Note: the PDK is modified. The flow below ran on ASAP7 with modified .lib files, in which the cells' delays, pin capacitances and power were randomly rescaled. The results are therefore not those of the original ASAP7. The other PDK files (.lef, .gds, wire RC) are unchanged.

$ cat config.mk
export PLATFORM = asap7
export DESIGN_NAME = conv2_sched
export DESIGN_NICKNAME = d
export VERILOG_FILES = /design/src/rtl/conv2_sched.sv
export SDC_FILE = /design/constraint.sdc
export NUM_CORES = 1
export LEC_CHECK = 0
export BUFFER_PORTS_ARGS = -buffer_cell BUFx2_ASAP7_75t_R
export CAP_MARGIN = 5
export CORE_UTILIZATION = 50
export CORNER = TC
export DETAILED_ROUTE_END_ITERATION = 16
export PLACE_DENSITY_LB_ADDON = 0.25
export RECOVER_POWER = 25
export SETUP_SLACK_MARGIN = 15.0
export SYNTH_ARGS = -nofsm -noshare
export SYNTH_HDL_FRONTEND = slang
export SYNTH_SLANG_ARGS = --single-unit
export TC_NLDM_LIB_FILES = /design/modified/asap7sc7p5t_AO_RVT_TT_nldm_211120.lib /design/modified/asap7sc7p5t_INVBUF_RVT_TT_nldm_220122.lib /design/modified/asap7sc7p5t_OA_RVT_TT_nldm_211120.lib /design/modified/asap7sc7p5t_SIMPLE_RVT_TT_nldm_211120.lib /design/modified/asap7sc7p5t_SEQ_RVT_TT_nldm_220123.lib
$ cat constraint.sdc
# times in ps, capacitances in fF
create_clock -name clock -period 2580 [get_ports clock]
set_clock_uncertainty 15 [all_clocks]
set_input_delay 129 -clock clock [delete_from_list [all_inputs] [get_ports clock]]
set_output_delay 129 -clock clock [all_outputs]
set_load 1 [all_outputs]
$ cat src/rtl/conv2_sched.sv
// conv2_sched: raster-order window/tap sequencer for the 2-D convolution datapath.
// Issues per-tap image/kernel reads, MAC strobes, and one handshaked write per window.
module conv2_sched #(
    parameter  int unsigned SIZE      = 320,
    parameter  int unsigned SIZEKer   = 3,
    parameter  int unsigned WIDTH_BIT = 16,
    localparam int unsigned OUT       = SIZE - SIZEKer + 1,
    localparam int unsigned IMG_AW    = ($clog2(SIZE * SIZE) > 1) ? $clog2(SIZE * SIZE) : 1,
    localparam int unsigned KER_AW    = ($clog2(SIZEKer * SIZEKer) > 1) ? $clog2(SIZEKer * SIZEKer) : 1,
    localparam int unsigned OUT_AW    = ($clog2(OUT * OUT) > 1) ? $clog2(OUT * OUT) : 1
) (
    input  logic              clock,
    input  logic              reset,
    input  logic              start,
    output logic              busy,
    output logic              done,
    output logic              rd_en,
    output logic [IMG_AW-1:0] img_addr,
    output logic [KER_AW-1:0] ker_addr,
    output logic              mac_en,
    output logic              mac_first,
    output logic              out_we,
    output logic [OUT_AW-1:0] out_addr,
    input  logic              out_ready
);

    localparam int unsigned RW = ($clog2(OUT) > 1) ? $clog2(OUT) : 1;
    localparam int unsigned TW = ($clog2(SIZEKer) > 1) ? $clog2(SIZEKer) : 1;

    if (SIZEKer < 1 || SIZE < SIZEKer || WIDTH_BIT < 1) begin : g_param_check
        $error("conv2_sched: illegal parameter combination");
    end

    typedef enum logic [2:0] {
        S_IDLE,
        S_READ,
        S_WAIT,
        S_WRITE,
        S_DONE
    } state_t;

    state_t        state, state_nx;
    logic [RW-1:0] r, c, r_nx, c_nx;
    logic [TW-1:0] i, j, i_nx, j_nx;
    logic          last_j, last_i, last_c, last_r;

    assign last_j = (j == TW'(SIZEKer - 1));
    assign last_i = (i == TW'(SIZEKer - 1));
    assign last_c = (c == RW'(OUT - 1));
    assign last_r = (r == RW'(OUT - 1));

    // State and window/tap counters
    always_ff @(posedge clock or posedge reset) begin
        if (reset) begin
            state <= S_IDLE;
            r     <= '0;
            c     <= '0;
            i     <= '0;
            j     <= '0;
        end else begin
            state <= state_nx;
            r     <= r_nx;
            c     <= c_nx;
            i     <= i_nx;
            j     <= j_nx;
        end
    end

    // MAC strobes trail the read strobe by the one-cycle memory latency
    always_ff @(posedge clock or posedge reset) begin
        if (reset) begin
            mac_en    <= 1'b0;
            mac_first <= 1'b0;
        end else begin
            mac_en    <= rd_en;
            mac_first <= rd_en && (i == '0) && (j == '0);
        end
    end

    always_comb begin
        state_nx = state;
        r_nx     = r;
        c_nx     = c;
        i_nx     = i;
        j_nx     = j;
        busy     = 1'b0;
        done     = 1'b0;
        rd_en    = 1'b0;
        out_we   = 1'b0;
        img_addr = '0;
        ker_addr = '0;
        out_addr = '0;
        case (state)
            S_IDLE, S_DONE: begin
                done = (state == S_DONE);
                if (start) begin
                    state_nx = S_READ;
                    r_nx     = '0;
                    c_nx     = '0;
                    i_nx     = '0;
                    j_nx     = '0;
                end
            end
            S_READ: begin
                busy     = 1'b1;
                rd_en    = 1'b1;
                img_addr = IMG_AW'((32'(r) + 32'(i)) * SIZE + 32'(c) + 32'(j));
                ker_addr = KER_AW'(32'(i) * SIZEKer + 32'(j));
                if (last_j) begin
                    j_nx = '0;
                    if (last_i) begin
                        i_nx     = '0;
                        state_nx = S_WAIT;
                    end else begin
                        i_nx = i + TW'(1);
                    end
                end else begin
                    j_nx = j + TW'(1);
                end
            end
            S_WAIT: begin
                busy     = 1'b1;
                state_nx = S_WRITE;
            end
            S_WRITE: begin
                busy     = 1'b1;
                out_we   = 1'b1;
                out_addr = OUT_AW'(32'(r) * OUT + 32'(c));
                if (out_ready) begin
                    if (last_r && last_c) begin
                        state_nx = S_DONE;
                    end else begin
                        state_nx = S_READ;
                        if (last_c) begin
                            c_nx = '0;
                            r_nx = r + RW'(1);
                        end else begin
                            c_nx = c + RW'(1);
                        end
                    end
                end
            end
            default: state_nx = S_IDLE;
        endcase
    end

endmodule

$ cat asap7_excerpts/config.mk
# Excerpt of asap7/config.mk
# The design's config.mk overrides what is set with ?=.
export DONT_USE_CELLS          = *x1p*_ASAP7* *xp*_ASAP7*
export DONT_USE_CELLS          += SDF* ICG*
export MIN_ROUTING_LAYER       ?= M2
export MIN_CLK_ROUTING_LAYER   ?= M4
export MAX_ROUTING_LAYER       ?= M7
$ cat asap7_excerpts/tech.lef
# Excerpt of asap7/lef/asap7_tech_1x_201209.lef
LAYER M2
  TYPE ROUTING ;
  DIRECTION HORIZONTAL ;
  WIDTH 0.018 ;
  PITCH 0.045 0.036 ;
END M2
LAYER M3
  TYPE ROUTING ;
  DIRECTION VERTICAL ;
  PITCH 0.036 ;
  WIDTH 0.018 ;
END M3
LAYER M4
  TYPE ROUTING ;
  DIRECTION HORIZONTAL ;
  PITCH 0.048 ;
  WIDTH 0.024 ;
END M4
LAYER M5
  TYPE ROUTING ;
  DIRECTION VERTICAL ;
  PITCH 0.048 ;
  WIDTH 0.024 ;
END M5
LAYER M6
  TYPE ROUTING ;
  DIRECTION HORIZONTAL ;
  PITCH 0.064 ;
  WIDTH 0.032 ;
END M6
LAYER M7
  TYPE ROUTING ;
  DIRECTION VERTICAL ;
  PITCH 0.064 ;
  WIDTH 0.032 ;
  TYPE ROUTING ;
  DIRECTION VERTICAL ;
END M7
# Excerpt of asap7/lef/asap7sc7p5t_28_R_1x_220121a.lef
SITE asap7sc7p5t
  CLASS CORE ;
  SIZE 0.054 BY 0.270 ;
END asap7sc7p5t
$ cat asap7_excerpts/setRC.tcl
# Excerpt of asap7/setRC.tcl
# kohm/um and fF/um, for estimates until the routed wires are extracted.
set_layer_rc -layer M2 -resistance 4.62311E-02 -capacitance 1.84542E-01
set_layer_rc -layer M3 -resistance 3.63251E-02 -capacitance 1.53955E-01
set_layer_rc -layer M4 -resistance 2.03083E-02 -capacitance 1.89434E-01
set_layer_rc -layer M5 -resistance 1.93005E-02 -capacitance 1.71593E-01
set_layer_rc -layer M6 -resistance 1.18619E-02 -capacitance 1.76146E-01
set_layer_rc -layer M7 -resistance 1.25311E-02 -capacitance 1.47030E-01
set_wire_rc -signal -resistance 3.23151E-02 -capacitance 1.73323E-01
set_wire_rc -clock -resistance 5.13971E-02 -capacitance 1.44549E-01
$ cat asap7_excerpts/modified/cells.lib
/* modified .lib: these are not the original PDK's values */
/* Excerpt of the modified library that the flow read. Cells: for some kinds of gate, the type with
   the most instances after synthesis of run 1. Some cells of the worst setup path after layout of
   run 1 are included. Delay tables are given for some arcs of that path, cut to the rows and
   columns near its slews and loads. Where several tables fit an arc's edges, the slowest sets its
   delay; tables that set no delay on this path are left out. The other tables are samples, cut to
   their first index points. All files have the units and conditions of the first. Everything else
   is left out. */
/* /design/modified/asap7sc7p5t_AO_RVT_TT_nldm_211120.lib (modified) */
library (asap7sc7p5t_AO_RVT_TT_nldm_211120) {
  delay_model : table_lookup;
  capacitive_load_unit (1,ff);
  leakage_power_unit : "1pW";
  time_unit : "1ps";
  voltage_unit : "1V";
  input_threshold_pct_fall : 50;
  input_threshold_pct_rise : 50;
  nom_voltage : 0.7;
  output_threshold_pct_fall : 50;
  output_threshold_pct_rise : 50;
  slew_lower_threshold_pct_fall : 10;
  slew_lower_threshold_pct_rise : 10;
  slew_upper_threshold_pct_fall : 90;
  slew_upper_threshold_pct_rise : 90;
  lu_table_template (delay_template_7x7_x1) {
    variable_1 : input_net_transition;
    variable_2 : total_output_net_capacitance;
  }
  cell (AO21x1_ASAP7_75t_R) {
    area : 0.08748;
    leakage_power () {
      value : 101.92;
    }
    pin (Y) {
      direction : output;
      function : "(A1 * A2) + (B)";
      max_capacitance : 46.08;
      timing () {
        related_pin : "A1";
        timing_sense : positive_unate;
        timing_type : combinational;
        cell_rise (delay_template_7x7_x1) {
          index_1 ("5, 10, 20");
          index_2 ("0.72, 1.44");
          values ( \
            "23.055, 27.5802", \
            "24.587, 29.1099", \
            "27.401, 31.9287" \
          );
        }
      }
    }
    pin (A1) {
      direction : input;
      capacitance : 0.622748;
    }
    pin (A2) {
      direction : input;
      capacitance : 0.638422;
    }
    pin (B) {
      direction : input;
      capacitance : 0.639225;
    }
  }
}
/* /design/modified/asap7sc7p5t_INVBUF_RVT_TT_nldm_220122.lib (modified) */
library (asap7sc7p5t_INVBUF_RVT_TT_nldm_211120) {
  lu_table_template (delay_template_7x7_x1) {
    variable_1 : input_net_transition;
    variable_2 : total_output_net_capacitance;
  }
  cell (BUFx2_ASAP7_75t_R) {
    area : 0.0729;
    leakage_power () {
      value : 145.976;
    }
    pin (Y) {
      direction : output;
      function : "A";
      max_capacitance : 92.16;
      timing () {
        related_pin : "A";
        timing_sense : positive_unate;
        timing_type : combinational;
        cell_rise (delay_template_7x7_x1) {
          index_1 ("5, 10, 20, 40");
          index_2 ("1.44, 2.88, 5.76");
          values ( \
            "26.9084, 32.1767, 41.6702", \
            "29.733, 34.8906, 44.558", \
            "34.8661, 40.0586, 49.5101", \
            "43.3777, 48.7328, 58.283" \
          );
        }
      }
    }
    pin (A) {
      direction : input;
      capacitance : 0.523593;
    }
  }
  cell (INVx1_ASAP7_75t_R) {
    area : 0.04374;
    leakage_power () {
      value : 68.5528;
    }
    pin (Y) {
      direction : output;
      function : "!A";
      max_capacitance : 46.08;
      timing () {
        related_pin : "A";
        timing_sense : negative_unate;
        timing_type : combinational;
        cell_fall (delay_template_7x7_x1) {
          index_1 ("40, 80, 160, 320");
          index_2 ("1.44, 2.88, 5.76, 11.52");
          values ( \
            "19.4266, 26.7957, 38.2034, 58.484", \
            "25.8525, 36.1843, 51.3853, 74.1595", \
            "34.0504, 48.3584, 69.4638, 100.421", \
            "44.1438, 63.8578, 93.0078, 135.899" \
          );
        }
      }
    }
    pin (A) {
      direction : input;
      capacitance : 0.526939;
    }
  }
}
/* /design/modified/asap7sc7p5t_OA_RVT_TT_nldm_211120.lib (modified) */
library (asap7sc7p5t_OA_RVT_TT_nldm_211120) {
  lu_table_template (delay_template_7x7_x1) {
    variable_1 : input_net_transition;
    variable_2 : total_output_net_capacitance;
  }
  cell (OA21x2_ASAP7_75t_R) {
    area : 0.10206;
    leakage_power () {
      value : 124.475;
    }
    pin (Y) {
      direction : output;
      function : "(A1 * B) + (A2 * B)";
      max_capacitance : 92.16;
      timing () {
        related_pin : "A1";
        timing_sense : positive_unate;
        timing_type : combinational;
        cell_rise (delay_template_7x7_x1) {
          index_1 ("5, 10");
          index_2 ("1.44, 2.88, 5.76");
          values ( \
            "27.3454, 32.1265, 40.4249", \
            "29.3171, 34.095, 42.3831" \
          );
        }
      }
    }
    pin (A1) {
      direction : input;
      capacitance : 0.493669;
    }
    pin (A2) {
      direction : input;
      capacitance : 0.520553;
    }
    pin (B) {
      direction : input;
      capacitance : 0.509662;
    }
  }
}
/* /design/modified/asap7sc7p5t_SIMPLE_RVT_TT_nldm_211120.lib (modified) */
library (asap7sc7p5t_SIMPLE_RVT_TT_nldm_211120) {
  lu_table_template (delay_template_7x7_x1) {
    variable_1 : input_net_transition;
    variable_2 : total_output_net_capacitance;
  }
  power_lut_template (power_template_7x7_x1) {
    variable_1 : input_transition_time;
    variable_2 : total_output_net_capacitance;
  }
  cell (AND2x2_ASAP7_75t_R) {
    area : 0.08748;
    leakage_power () {
      value : 134.807;
    }
    pin (Y) {
      direction : output;
      function : "(A * B)";
      max_capacitance : 92.16;
    }
    pin (A) {
      direction : input;
      capacitance : 0.386661;
    }
    pin (B) {
      direction : input;
      capacitance : 0.421058;
    }
  }
  cell (AND3x1_ASAP7_75t_R) {
    area : 0.08748;
    pin (Y) {
      direction : output;
      function : "(A * B * C)";
      max_capacitance : 46.08;
      timing () {
        related_pin : "C";
        timing_sense : positive_unate;
        timing_type : combinational;
        cell_rise (delay_template_7x7_x1) {
          index_1 ("40, 80");
          index_2 ("1.44, 2.88, 5.76");
          values ( \
            "34.3999, 41.2693, 53.7277", \
            "39.1508, 46.148, 58.8603" \
          );
        }
      }
    }
    pin (A) {
      direction : input;
      capacitance : 0.471804;
    }
    pin (B) {
      direction : input;
      capacitance : 0.442412;
    }
    pin (C) {
      direction : input;
      capacitance : 0.441832;
    }
  }
  cell (FAx1_ASAP7_75t_R) {
    area : 0.20412;
    leakage_power () {
      value : 199.458;
    }
    pin (CON) {
      direction : output;
      function : "(!A * !B) + (!A * !CI) + (!B * !CI)";
      max_capacitance : 46.08;
      internal_power () {
        related_pin : "CI";
        when : "(!A * B)";
        rise_power (power_template_7x7_x1) {
          index_1 ("5, 10");
          index_2 ("0.72, 1.44");
          values ( \
            "0.356014, 0.357396", \
            "0.353496, 0.354712" \
          );
        }
      }
    }
    pin (SN) {
      direction : output;
      function : "(A * B * !CI) + (A * !B * CI) + (!A * B * CI) + (!A * !B * !CI)";
      max_capacitance : 46.08;
      timing () {
        related_pin : "CON";
        timing_sense : negative_unate;
        timing_type : combinational_rise;
        when : "(!A * !B * CI)";
        cell_rise (delay_template_7x7_x1) {
          index_1 ("40, 80, 160");
          index_2 ("1.44, 2.88, 5.76");
          values ( \
            "31.3966, 41.946, 61.2933", \
            "41.9828, 56.0781, 78.119", \
            "55.7819, 75.0194, 105.104" \
          );
        }
      }
    }
    pin (A) {
      direction : input;
      capacitance : 1.91831;
    }
    pin (B) {
      direction : input;
      capacitance : 2.09655;
    }
    pin (CI) {
      direction : input;
      capacitance : 1.56918;
    }
  }
  cell (NAND2x1_ASAP7_75t_R) {
    area : 0.08748;
    leakage_power () {
      value : 72.9884;
    }
    pin (Y) {
      direction : output;
      function : "(!A) + (!B)";
      max_capacitance : 46.08;
      timing () {
        related_pin : "A";
        timing_sense : negative_unate;
        timing_type : combinational;
        cell_rise (delay_template_7x7_x1) {
          index_1 ("5, 10, 20");
          index_2 ("0.72, 1.44");
          values ( \
            "10.6884, 13.7415", \
            "12.4553, 15.6086", \
            "16.2232, 19.3171" \
          );
        }
      }
    }
    pin (A) {
      direction : input;
      capacitance : 0.841656;
    }
    pin (B) {
      direction : input;
      capacitance : 0.841781;
    }
  }
  cell (NOR2x1_ASAP7_75t_R) {
    area : 0.08748;
    leakage_power () {
      value : 103.399;
    }
    pin (Y) {
      direction : output;
      function : "(!A * !B)";
      max_capacitance : 46.08;
    }
    pin (A) {
      direction : input;
      capacitance : 1.08147;
    }
    pin (B) {
      direction : input;
      capacitance : 1.09855;
    }
  }
  cell (NOR3x1_ASAP7_75t_R) {
    area : 0.16038;
    pin (Y) {
      direction : output;
      function : "(!A * !B * !C)";
      max_capacitance : 46.08;
      timing () {
        related_pin : "B";
        timing_sense : negative_unate;
        timing_type : combinational;
        cell_rise (delay_template_7x7_x1) {
          index_1 ("10, 20, 40, 80");
          index_2 ("1.44, 2.88, 5.76");
          values ( \
            "18.2027, 24.8615, 38.0555", \
            "21.2567, 27.9666, 41.2083", \
            "25.6686, 33.5053, 47.0939", \
            "31.5091, 41.3291, 57.4815" \
          );
        }
      }
    }
    pin (A) {
      direction : input;
      capacitance : 1.42111;
    }
    pin (B) {
      direction : input;
      capacitance : 1.38047;
    }
    pin (C) {
      direction : input;
      capacitance : 1.33402;
    }
  }
  cell (OR3x1_ASAP7_75t_R) {
    area : 0.08748;
    leakage_power () {
      value : 86.9321;
    }
    pin (Y) {
      direction : output;
      function : "(A) + (B) + (C)";
      max_capacitance : 46.08;
      timing () {
        related_pin : "A";
        timing_sense : positive_unate;
        timing_type : combinational;
        cell_fall (delay_template_7x7_x1) {
          index_1 ("40, 80");
          index_2 ("2.88, 5.76");
          values ( \
            "54.6242, 67.1673", \
            "64.9019, 77.914" \
          );
        }
      }
    }
    pin (A) {
      direction : input;
      capacitance : 0.644745;
    }
    pin (B) {
      direction : input;
      capacitance : 0.602838;
    }
    pin (C) {
      direction : input;
      capacitance : 0.603149;
    }
  }
  cell (TIEHIx1_ASAP7_75t_R) {
    area : 0.04374;
    leakage_power () {
      value : 0.657625;
    }
    pin (H) {
      direction : output;
      function : "1";
    }
  }
  cell (XNOR2x2_ASAP7_75t_R) {
    area : 0.16038;
    leakage_power () {
      value : 189.23;
    }
    pin (Y) {
      direction : output;
      function : "(A * B) + (!A * !B)";
      max_capacitance : 92.16;
      timing () {
        related_pin : "B";
        timing_sense : negative_unate;
        timing_type : combinational;
        when : "!A";
        cell_fall (delay_template_7x7_x1) {
          index_1 ("20, 40, 80");
          index_2 ("1.44, 2.88, 5.76");
          values ( \
            "56.5925, 61.9868, 70.7761", \
            "62.3995, 67.7867, 76.5688", \
            "70.7308, 76.0791, 84.8343" \
          );
        }
      }
      internal_power () {
        related_pin : "B";
        when : "!A";
        rise_power (power_template_7x7_x1) {
          index_1 ("5, 10, 20");
          index_2 ("1.44, 2.88");
          values ( \
            "0.832475, 0.845799", \
            "0.825744, 0.838516", \
            "0.815833, 0.828605" \
          );
        }
      }
    }
    pin (A) {
      direction : input;
      capacitance : 0.914296;
    }
    pin (B) {
      direction : input;
      capacitance : 0.883927;
    }
  }
}
/* /design/modified/asap7sc7p5t_SEQ_RVT_TT_nldm_220123.lib (modified) */
library (asap7sc7p5t_SEQ_RVT_TT_nldm_220123) {
  lu_table_template (delay_template_7x7) {
    variable_1 : input_net_transition;
    variable_2 : total_output_net_capacitance;
  }
  power_lut_template (passive_power_template_7x1) {
    variable_1 : input_transition_time;
  }
  cell (DFFASRHQNx1_ASAP7_75t_R) {
    area : 0.37908;
    leakage_power () {
      value : 352.037;
    }
    pin (QN) {
      direction : output;
      function : "IQN";
      max_capacitance : 46.08;
      timing () {
        related_pin : "CLK";
        timing_sense : non_unate;
        timing_type : rising_edge;
        cell_rise (delay_template_7x7) {
          index_1 ("20, 40, 80, 160");
          index_2 ("11.52, 23.04");
          values ( \
            "183.358, 260.84", \
            "192.744, 270.491", \
            "206.129, 283.825", \
            "224.192, 301.897" \
          );
        }
      }
    }
    pin (CLK) {
      direction : input;
      capacitance : 0.439754;
      internal_power () {
        when : "(!D * !RESETN * !SETN * !QN)";
        rise_power (passive_power_template_7x1) {
          index_1 ("5, 10");
          values ( \
            "0.357799, 0.353905" \
          );
        }
      }
    }
    pin (D) {
      direction : input;
      capacitance : 0.533595;
    }
    pin (RESETN) {
      direction : input;
      capacitance : 0.7028;
    }
    pin (SETN) {
      direction : input;
      capacitance : 1.02548;
    }
    ff (IQN,IQNN) {
      clear : "!SETN";
      clocked_on : "CLK";
      next_state : "!D";
      preset : "!RESETN";
    }
  }
}
Results with the modified .lib:
* Yosys cells after proc, flatten, opt, wreduce, memory -nomap -nowiden
Cells that the tools add are included.
** Operators by class
- Muxes and demuxes :: 28
- $mul :: 3
- Add/sub/neg operators :: 9
- Reduce and logical (&&, ||, !) cells :: 15
- Equality and inequality tests :: 14
** Operators with widths (number)
- 9-bit two-way mux :: 7
- 9-bit case mux with 2 select lines :: 2
- 17-bit by 9-bit adder with 17-bit output :: 2
- 17-bit two-way mux :: 2
- 9-bit by 1-bit adder with 9-bit output (second input constant) :: 2
- 9-bit equality test (second input constant) :: 2
- 17-bit by 2-bit adder with 17-bit output :: 1
- 9-bit by 8-bit multiplier with 16-bit output (second input constant) :: 1
- 3-bit two-way mux :: 5
- 2-bit != test (second input constant) :: 6
- 3-bit case mux with 4 select lines :: 1
- 10-bit by 3-bit multiplier with 11-bit output (second input constant) :: 1
- 9-bit by 2-bit adder with 10-bit output :: 1
- 2-bit two-way mux :: 4
- 2-bit case mux with 2 select lines :: 2
- 4-bit AND reduction :: 2
- 3-bit by 2-bit equality test with 1-bit output (second input constant) :: 2
- 5-bit AND reduction :: 1
- 2-bit by 1-bit adder with 2-bit output (second input constant) :: 2
- 4-bit by 2-bit adder with 4-bit output :: 1
- 2-bit equality test (second input constant) :: 2
- 2-bit logical NOT :: 2
- 2-bit by 2-bit multiplier with 4-bit output (second input constant) :: 1
- 1-bit two-way mux :: 4
- other kinds (10) :: 13
** Word-level totals
- Bits in registers :: 27
- Output and inout port bits :: 44
- Word-level logic and storage cells :: 76

* Longest topological paths before layout
Gate-level depths: netlist of run 1.
- Depth after elaboration :: 5
- Gate-level depth with buffers :: 20
- Mapped depth without buffers :: 18

* Worst setup path after synthesis of run 1
Ideal clock, no wire load.
- Path type :: register -> output
- From :: register r[5]
- To :: output port out_addr[15]
- Path slack :: 1372.2 ps
- Stages on the path, launching flop included :: 17
- Path buffers :: 2
- Arrival time :: 1063.8 ps
- Required time :: 2436.0 ps
- Path through :: DFFASRHQNx1 > BUFx2 > INVx1 > BUFx2 > FAx1 > XOR2x2 > XOR2x2 > FAx1 > XOR2x2 > NAND2x1 > OR4x1 > AO21x1 > AO32x1 > XOR2x2 > AND3x1 > XNOR2x2 > NOR2x1
** On the way
- Cells in the longest elaborated chain, start to end :: 3
** Ends and longest elaborated chain
- start, declared :: line 43 : logic [RW-1:0] r, c, r_nx, c_nx;
- start signal, assigned :: line 62 : r <= r_nx;
- 9-bit by 8-bit multiplier with 16-bit output :: line 128 : out_addr = OUT_AW'(32'(r) * OUT + 32'(c));
- 17-bit by 9-bit adder with 17-bit output :: line 128
- 17-bit two-way mux :: line 93 : case (state)
- end, declared :: line 23 : output logic [OUT_AW-1:0] out_addr,
No other way between the ends.

* Worst setup path after layout of run 1
- From :: register r[1]
- To :: output port out_addr[15]
The elaborated chain is that of the path after synthesis.

* Use of the excerpt's cells after synthesis of run 1
** Cells by type
- INVx1 :: number 60, area of all instances 2.624 um^2
- XNOR2x2 :: number 44, area of all instances 7.057 um^2
- FAx1 :: number 42, area of all instances 8.573 um^2
- AND2x2 :: number 37, area of all instances 3.237 um^2
- AND3x1 :: number 31, area of all instances 2.712 um^2
- NAND2x1 :: number 30, area of all instances 2.624 um^2
- OR3x1 :: number 29, area of all instances 2.537 um^2
- NOR2x1 :: number 28, area of all instances 2.449 um^2
- BUFx2 :: number 28, area of all instances 2.041 um^2
- DFFASRHQNx1 :: number 27, area of all instances 10.235 um^2
- OA21x2 :: number 23, area of all instances 2.347 um^2
- AO21x1 :: number 22, area of all instances 1.925 um^2
- NOR3x1 :: number 3, area of all instances 0.481 um^2
- TIEHIx1 :: number 1, area of all instances 0.044 um^2
- types not in the excerpt (21) :: number 112, area of all instances 14.390 um^2
- total :: number 517, area of all instances 63.277 um^2

* Slew, load and delay along the final worst setup path of run 1
Extracted parasitics: loads include the wires, and delays are computed at the effective capacitance, not at the whole load.
** Launch
- Path type :: register -> output
- Launch clock arrival :: 88.0 ps
** Arc by arc
- DFFASRHQNx1 :: pins CLK -> QN, transitions rise -> rise, input wire delay 0.0 ps, input slew 42.5 ps, load capacitance 11.54 fF, cell delay 192.6 ps
- INVx1 :: pins A -> Y, transitions rise -> fall, input wire delay 2.5 ps, input slew 195.2 ps, load capacitance 7.00 fF, cell delay 81.6 ps
- FAx1 :: pins B -> CON, transitions fall -> rise, input wire delay 0.6 ps, input slew 99.9 ps, load capacitance 1.65 fF, cell delay 62.9 ps
- FAx1 :: pins CI -> CON, transitions rise -> fall, input wire delay 0.1 ps, input slew 74.7 ps, load capacitance 1.70 fF, cell delay 45.4 ps
- FAx1 :: pins CON -> SN, transitions fall -> rise, input wire delay 0.0 ps, input slew 64.4 ps, load capacitance 1.49 fF, cell delay 38.3 ps
- XNOR2x2 :: pins A -> Y, transitions rise -> fall, input wire delay 0.1 ps, input slew 73.3 ps, load capacitance 2.15 fF, cell delay 74.5 ps
- FAx1 :: pins B -> CON, transitions fall -> rise, input wire delay 0.1 ps, input slew 23.7 ps, load capacitance 4.51 fF, cell delay 64.8 ps
- FAx1 :: pins CON -> SN, transitions rise -> fall, input wire delay 0.0 ps, input slew 115.9 ps, load capacitance 3.32 fF, cell delay 57.4 ps
- FAx1 :: pins A -> CON, transitions fall -> rise, input wire delay 0.3 ps, input slew 115.1 ps, load capacitance 1.83 fF, cell delay 61.0 ps
- INVx1 :: pins A -> Y, transitions rise -> fall, input wire delay 0.1 ps, input slew 76.7 ps, load capacitance 1.60 fF, cell delay 26.4 ps
- FAx1 :: pins CI -> SN, transitions fall -> fall, input wire delay 0.1 ps, input slew 30.4 ps, load capacitance 2.14 fF, cell delay 81.8 ps
- FAx1 :: pins B -> CON, transitions fall -> rise, input wire delay 0.1 ps, input slew 81.0 ps, load capacitance 1.62 fF, cell delay 58.2 ps
- FAx1 :: pins CI -> CON, transitions rise -> fall, input wire delay 0.1 ps, input slew 76.8 ps, load capacitance 2.83 fF, cell delay 55.9 ps
- OR3x1 :: pins A -> Y, transitions fall -> fall, input wire delay 0.2 ps, input slew 67.8 ps, load capacitance 3.49 fF, cell delay 64.3 ps
- NOR3x1 :: pins B -> Y, transitions fall -> rise, input wire delay 0.3 ps, input slew 39.5 ps, load capacitance 3.28 fF, cell delay 35.0 ps
- AND3x1 :: pins C -> Y, transitions rise -> rise, input wire delay 0.6 ps, input slew 45.7 ps, load capacitance 4.07 fF, cell delay 47.0 ps
- XNOR2x2 :: pins B -> Y, transitions rise -> fall, input wire delay 0.2 ps, input slew 44.7 ps, load capacitance 1.21 fF, cell delay 62.5 ps
- NOR2x1 :: pins B -> Y, transitions fall -> rise, input wire delay 0.1 ps, input slew 16.5 ps, load capacitance 0.71 fF, cell delay 13.1 ps
- BUFx2 :: pins A -> Y, transitions rise -> rise, input wire delay 0.1 ps, input slew 20.0 ps, load capacitance 1.12 fF, cell delay 33.7 ps
** End of the path
- Arrival time :: 1250.1 ps
- Required time :: 2436.0 ps
- Path slack :: 1185.9 ps

Results with the modified .lib:
==> results of run 1 <==
power breakdown:
group          switching (mW)  leakage [nW]  internal, mW
clock                 0.00375         0.456       0.00242
sequential            0.00587          4.88        0.0164
combinational          0.0177          58.0        0.0219
total                  0.0273          63.3        0.0407
path summary, 6_finish.rpt:
check	from	end	slack, ps	depth (start not counted)
min in group clock	start	r[4]$_DFFE_PP0P_	56	3
min reg2reg	c[4]$_DFFE_PP0P_	c[4]$_DFFE_PP0P_	109	2
max in group asynchronous	reset	c[2]$_DFFE_PP0P_	2445	2
max	r[1]$_DFFE_PP0P_	out_addr[15]	1186	16
max reg2reg	r[1]$_DFFE_PP0P_	r[7]$_DFFE_PP0P_	1862	9
min	reset	mac_first$_DFF_PP0_	53	2
worst reg2reg max path, stage by stage (launching register included):
cell and delay (ps):
DFFASRHQNx1_ASAP7_75t_R 191, INVx1_ASAP7_75t_R 92, OR5x1_ASAP7_75t_R 58, OA31x2_ASAP7_75t_R 43, OAI21x1_ASAP7_75t_R 20, AO221x1_ASAP7_75t_R 84
OR5x1_ASAP7_75t_R 92, OR3x1_ASAP7_75t_R 53, XNOR2x1_ASAP7_75t_R 25, AND2x4_ASAP7_75t_R 28
cells in the final DEF (no fill, tap or decap), types with 3 or more instances in the layout:
master / netlist / routed
INVx1_ASAP7_75t_R: 60 / 60
BUFx3_ASAP7_75t_R: 2 / 7
AO21x1_ASAP7_75t_R: 22 / 22
OR4x1_ASAP7_75t_R: 8 / 8
OAI22x1_ASAP7_75t_R: 4 / 4
AND3x1_ASAP7_75t_R: 31 / 31
MAJx2_ASAP7_75t_R: 11 / 11
OR5x1_ASAP7_75t_R: 3 / 3
TIEHIx1_ASAP7_75t_R: 1 / 27
XOR2x2_ASAP7_75t_R: 26 / 26
NOR2x1_ASAP7_75t_R: 28 / 28
NAND2x1_ASAP7_75t_R: 30 / 30
OA21x2_ASAP7_75t_R: 23 / 23
NOR3x1_ASAP7_75t_R: 3 / 3
AND2x2_ASAP7_75t_R: 37 / 37
OR2x2_ASAP7_75t_R: 17 / 17
FAx1_ASAP7_75t_R: 42 / 42
OAI21x1_ASAP7_75t_R: 12 / 12
OR3x1_ASAP7_75t_R: 29 / 29
AOI21x1_ASAP7_75t_R: 7 / 7
DFFASRHQNx1_ASAP7_75t_R: 27 / 27
OA211x2_ASAP7_75t_R: 7 / 7
XNOR2x2_ASAP7_75t_R: 44 / 44
BUFx4_ASAP7_75t_R: 0 / 3
BUFx2_ASAP7_75t_R: 28 / 48
layout make-up:
type	instances	area [um^2]	share of cell area, %
clock buffer	4	0.379	0.550
inverter	60	2.62	3.81
multi-input combinational	398	48.0	69.7
sequential	27	10.2	14.9
tap	82	2.39	3.47
tie	27	1.18	1.72
timing repair buffer	54	4.04	5.86
sequential cells by signal, summed over array words and instances (netlist names):
register / cells
c: 9
r: 9
state: 3
i: 2
j: 2
mac_en: 1
mac_first: 1
per-layer routing:
metal,vias up,share of wire [%]
M6,0,0
M5,0,2.2
M7,-,0
M3,190,52
M1,1663,-
M4,28,6.8
M2,2553,39
cell families after synthesis:
kind of cell | share of synthesized area, %
compound gates | 14.6
xor+xnor | 18.3
fa+ha+maj | 15.8
buf+inv | 7.88
flops | 16.2
other cells | 0.0691
simple gates | 27.1
through the flow:
step           setup slack [ps]  power [mW]  cell area [um^2]
6_report                   1186      0.0680              68.9
5_1_grt                    1131      0.0706              68.9
4_1_cts                    1184      0.0682              68.9
3_5_place_dp               1297      0.0625              68.5
3_3_place_gp               1317      0.0621              68.5
2_1_floorplan              1372      0.0582              64.4
==> impl_metrics.env, run 1 <==
export IMPL_timing_final_crit_period_ps=1394
export IMPL_die_width_um=13.2
export IMPL_cts_sinks=27
export IMPL_cts_clk_slew_worst_paths_ps=45
export IMPL_clockBufferDepth=2
export IMPL_final_hold_viol_count=0
export IMPL_clock_tree_root_buffer_cell="BUFx4_ASAP7_75t_R"
export IMPL_area_growth_pct=8.83
export IMPL_dpl_cells=648
export IMPL_drt_pass1_iter_count=4
export IMPL_timing_slew_headroom_pct=24.0
export IMPL_run_status="finished, final reports clean"
export IMPL_dp_hpwl_um=934
export IMPL_cts_htree_levels=1
export IMPL_period_utilization_post_route_pct=54.0
export IMPL_port_buffers=47
export IMPL_grt_m3_usage_pct=16.4
export IMPL_finish_cell_count_without_fillers=652
export IMPL_grt_m4_usage_pct=1.33
export IMPL_synth_seq_cells=27
export IMPL_power_density_nw_per_um2=988
export IMPL_final_antenna_net_count=0
export IMPL_finalNetCount=617
export IMPL_asyncSetResetFlopFracSynth_pct=100
export IMPL_gr_usage_all_layers_pct=7.93
export IMPL_pin_count=48
export IMPL_tritoncts="built"
export IMPL_critPathTopFamily="adder cells"
export IMPL_filler_cell_count=698
export IMPL_report_final_setup_viol=0
export IMPL_synth_cell_type_count=35
export IMPL_type_of_the_worst_setup_path="reg2out"
export IMPL_vdd_drop_max_v=0.000899
export IMPL_setup_crit_end_kind="output pin"
export IMPL_synth_commonest_cells="60 x INVx1_ASAP7_75t_R, 44 x XNOR2x2_ASAP7_75t_R, 42 x FAx1_ASAP7_75t_R, 37 x AND2x2_ASAP7_75t_R, 31 x AND3x1_ASAP7_75t_R"
export IMPL_final_util_pct=55.6
export IMPL_grt_start_max_net_pins=28
export IMPL_worst_path_max_fanout=12
export IMPL_numCtsBuffers=3
export IMPL_count_of_warnings_emitted_by_yosys=1
export IMPL_globalplace_congestion=0.570
export IMPL_synth_top_flop_cell="DFFASRHQNx1_ASAP7_75t_R"
export IMPL_worst_slew_pin_slew_ps=243
export IMPL_vias=4434
export IMPL_m4_length_um=78
export IMPL_postCtsSetupBuffers=0
export IMPL_synth_most_common_cell="INVx1_ASAP7_75t_R"
export IMPL_cp_buffers_inverters=3
export IMPL_drt_vias_per_instance=6.80
export IMPL_cts_hold_repair_buffers=0
export IMPL_m3WireLength_um=600
export IMPL_final_max_slew_violation_count=0
export IMPL_hold_path_class="in2async"
export IMPL_setup_total_negative_slack_ps=0
export IMPL_setup_worst_path_start_class="flip-flop"
export IMPL_synth_area_per_cell_um2=0.122
export IMPL_synth_seq_area_share_pct=16.2
export IMPL_top_usage_layer="M2"
export IMPL_fmax_mhz=717
export IMPL_required_ps=2436
export IMPL_finalHoldWorstSlack_ps=52.8
export IMPL_cp_common_cell="FAx1_ASAP7_75t_R"
export IMPL_final_antenna_diode_count=0
export IMPL_cp_arrival_ps=1250
export IMPL_timing_critical_path_cells="INVx1 -> FAx1 -> FAx1 -> XNOR2x2 -> FAx1 -> FAx1 -> INVx1 -> FAx1 -> FAx1 -> FAx1 -> OR3x1 -> NOR3x1 -> AND3x1 -> XNOR2x2 -> NOR2x1 -> BUFx2"
export IMPL_worst_path_largest_cell_delay_ps=193
export IMPL_grt_remaining_overflow=0
export IMPL_leakage_nw=63.3
export IMPL_floorplan_initialDensity_pct=51.1
export IMPL_die_outline_area_um2=176
export IMPL_synth_top_cells_by_area="DFFASRHQNx1_ASAP7_75t_R 16%, FAx1_ASAP7_75t_R 14%, XNOR2x2_ASAP7_75t_R 11%"
export IMPL_grt_pass1_wl_um=1910
export IMPL_max_cap_violations=0
export IMPL_post_route_drc_count=0
export IMPL_rsz0062_at_grt="no"
export IMPL_std_cell_rows=41
export IMPL_floorplan_core_area_um2=124
export IMPL_routedLengthm2_um=447
export IMPL_post_synth_inst_count=517
export IMPL_cts_resized_gates=0
export IMPL_drt_iter0_markers=120
export IMPL_drt_total_wl_um=1150
export IMPL_vias_in_the_first_global_route=4183
export IMPL_fraction_of_final_layout_cells_with_drive_strength_greater_than_1_pct=40.2
export IMPL_synth_area_um2=63.3
export IMPL_chipHeight_um=13.2
export IMPL_timing_critical_path_slowest_stage_cell="DFFASRHQNx1_ASAP7_75t_R"
export IMPL_grt_util_m2_pct=19.4
export IMPL_clk_insertion_delay_late_ps=90
export IMPL_average_wire_per_cell_in_the_routed_design_um=1.77
export IMPL_netlist_area_leader_share_pct=16.2
export IMPL_synth_top_cell_by_area="DFFASRHQNx1_ASAP7_75t_R"
Note: power is estimated with default switching activity, not from simulation.
==> run 2, diff against run 1 <==
clock period = 1356 ps   (was 2580 ps; I/O delays follow)
Results with the modified .lib:
==> impl_metrics.env, run 2 (same netlist as run 1, synthesis figures left out) <==
export IMPL_gr_usage_all_layers_pct=8.02
export IMPL_average_wire_per_cell_in_the_routed_design_um=1.74
export IMPL_final_cell_mix="60 x INVx1_ASAP7_75t_R, 50 x BUFx2_ASAP7_75t_R, 44 x XNOR2x2_ASAP7_75t_R"
export IMPL_die_width_um=13.2
export IMPL_chipHeight_um=13.2
export IMPL_timing_slew_headroom_pct=23.7
export IMPL_drt_iter0_markers=117
export IMPL_cts_hold_repair_buffers=3
export IMPL_grt_pass1_wl_um=1930
export IMPL_vias=4390
export IMPL_dp_hpwl_um=934
export IMPL_clockBufferDepth=2
export IMPL_port_buffers=47
export IMPL_vias_in_the_first_global_route=4194
export IMPL_rsz0062_at_grt="no"
export IMPL_worst_path_largest_cell_delay_ps=178
export IMPL_drt_vias_per_instance=6.68
export IMPL_grt_remaining_overflow=0
export IMPL_setup_worst_path_start_class="flip-flop"
export IMPL_std_cell_rows=41
export IMPL_die_outline_area_um2=176
export IMPL_vdd_drop_max_v=0.00160
export IMPL_drt_total_wl_um=1150
export IMPL_clk_insertion_delay_late_ps=88
export IMPL_floorplan_core_area_um2=124
export IMPL_cts_clk_slew_worst_paths_ps=43
export IMPL_critical_path_startpoint="r[4]$_DFFE_PP0P_"
export IMPL_min_delay_start="start"
export IMPL_final_antenna_net_count=0
export IMPL_numCtsBuffers=3
export IMPL_worst_slew_pin_slew_ps=244
export IMPL_fmax_mhz=809
export IMPL_timing_rr_start="r[6]$_DFFE_PP0P_"
export IMPL_final_antenna_diode_count=0
export IMPL_leakage_nw=64.3
export IMPL_timing_critical_path_slowest_stage_cell="DFFASRHQNx1_ASAP7_75t_R"
export IMPL_setup_crit_end_kind="output pin"
export IMPL_globalplace_congestion=0.552
export IMPL_power_density_nw_per_um2=1890
export IMPL_mostFrequentLayoutCell="INVx1_ASAP7_75t_R"
export IMPL_type_of_the_worst_setup_path="reg2out"
export IMPL_cp_arrival_ps=1153
export IMPL_design_power_total_mw=0.131
export IMPL_worst_path_max_fanout=10
export IMPL_max_cap_violations=0
export IMPL_post_route_drc_count=0
export IMPL_setup_total_negative_slack_ps=0
export IMPL_grt_start_max_net_pins=28
export IMPL_fraction_of_final_layout_cells_with_drive_strength_greater_than_1_pct=40.7
export IMPL_final_hold_viol_count=0
export IMPL_period_utilization_post_route_pct=91.1
export IMPL_floorplan_initialDensity_pct=51.1
export IMPL_final_max_slew_violation_count=0
export IMPL_postCtsSetupBuffers=0
export IMPL_area_growth_pct=9.65
export IMPL_report_final_setup_viol=0
export IMPL_layout_setup_ws_ps=120
export IMPL_timing_critical_path_cells="INVx1 -> FAx1 -> XOR2x2 -> XOR2x2 -> FAx1 -> XOR2x2 -> NAND2x1 -> OR4x1 -> AO21x1 -> AO32x1 -> XOR2x2 -> AND3x1 -> XNOR2x2 -> NOR2x1 -> BUFx2"
export IMPL_timing_final_crit_period_ps=1236
export IMPL_critPathTopFamily="XOR/XNOR gates"
export IMPL_drt_pass1_iter_count=4
export IMPL_cts_htree_levels=1
export IMPL_pin_count=48
export IMPL_tritoncts="built"
export IMPL_cp_common_cell="XOR2x2_ASAP7_75t_R"
export IMPL_cts_sinks=27
export IMPL_cts_resized_gates=0
export IMPL_required_ps=1273
export IMPL_finalNetCount=622
export IMPL_layout_top_registers="c x9, r x9, state x3"
export IMPL_run_status="finished, final reports clean"
export IMPL_clock_tree_root_buffer_cell="BUFx4_ASAP7_75t_R"
export IMPL_filler_cell_count=669
export IMPL_pre_cts_ws_ps=229
export IMPL_cp_buffers_inverters=2
export IMPL_hold_path_class="in2reg"
run 2: cell count changes in the layout (fill, tap and decap cells not counted):
cell and change:
BUFx2_ASAP7_75t_R +2, BUFx10_ASAP7_75t_R +1, BUFx3_ASAP7_75t_R +2
run 2: final cells by class:
cell class	count	area, um^2	area share (%)
timing repair buffer	59	4.43	6.39
clock buffer	4	0.510	0.735
multi-input combinational	398	48.0	69.2
tie	27	1.18	1.70
inverter	60	2.62	3.78
sequential	27	10.2	14.8
tap	82	2.39	3.45
run 2: tightest hold or removal path: cells and delay by family:
kind	cells	cell delay (ps)
buf+inv	2	51
simple gates	2	43
run 2: layer usage:
layer / track usage, % / up-vias / wire [um]
M5: 1.35 / 0 / 26
M3: 17.6 / 208 / 610
M7: 0 / - / 0
M6: 0 / 0 / 0
M1: - / 1673 / -
M4: 1.03 / 35 / 79
M2: 18.8 / 2474 / 429
run 2: path summary, 6_finish.rpt:
check / endpoint / slack [ps] / cells past startpoint
worst max-delay path: out_addr[15] / 120 / 15
worst min-delay path: r[6]$_DFFE_PP0P_ / 20 / 4
min in group asynchronous: j[0]$_DFFE_PP0P_ / 21 / 3
worst min register to register: c[4]$_DFFE_PP0P_ / 111 / 2
max in group asynchronous: r[4]$_DFFE_PP0P_ / 1252 / 3
worst max register to register: r[7]$_DFFE_PP0P_ / 631 / 10
run 2: per-stage QoR:
stage	instances	utilization, %	hold WS [ps]	area [um^2]
2_1_floorplan	543	-	59.8	64.4
3_3_place_gp	650	55.5	98.5	68.7
3_5_place_dp	650	55.5	101	68.7
4_1_cts	657	56.1	20.9	69.4
5_1_grt	657	56.1	20.4	69.4
6_report	657	56.1	20.3	69.4
run 2: where the power goes:
| part | switching [mW] | internal (mW) |
|---|---|---|
| logic | 0.0335 | 0.0416 |
| clock network | 0.00701 | 0.00689 |
| registers | 0.0111 | 0.0311 |
| total | 0.0516 | 0.0796 |
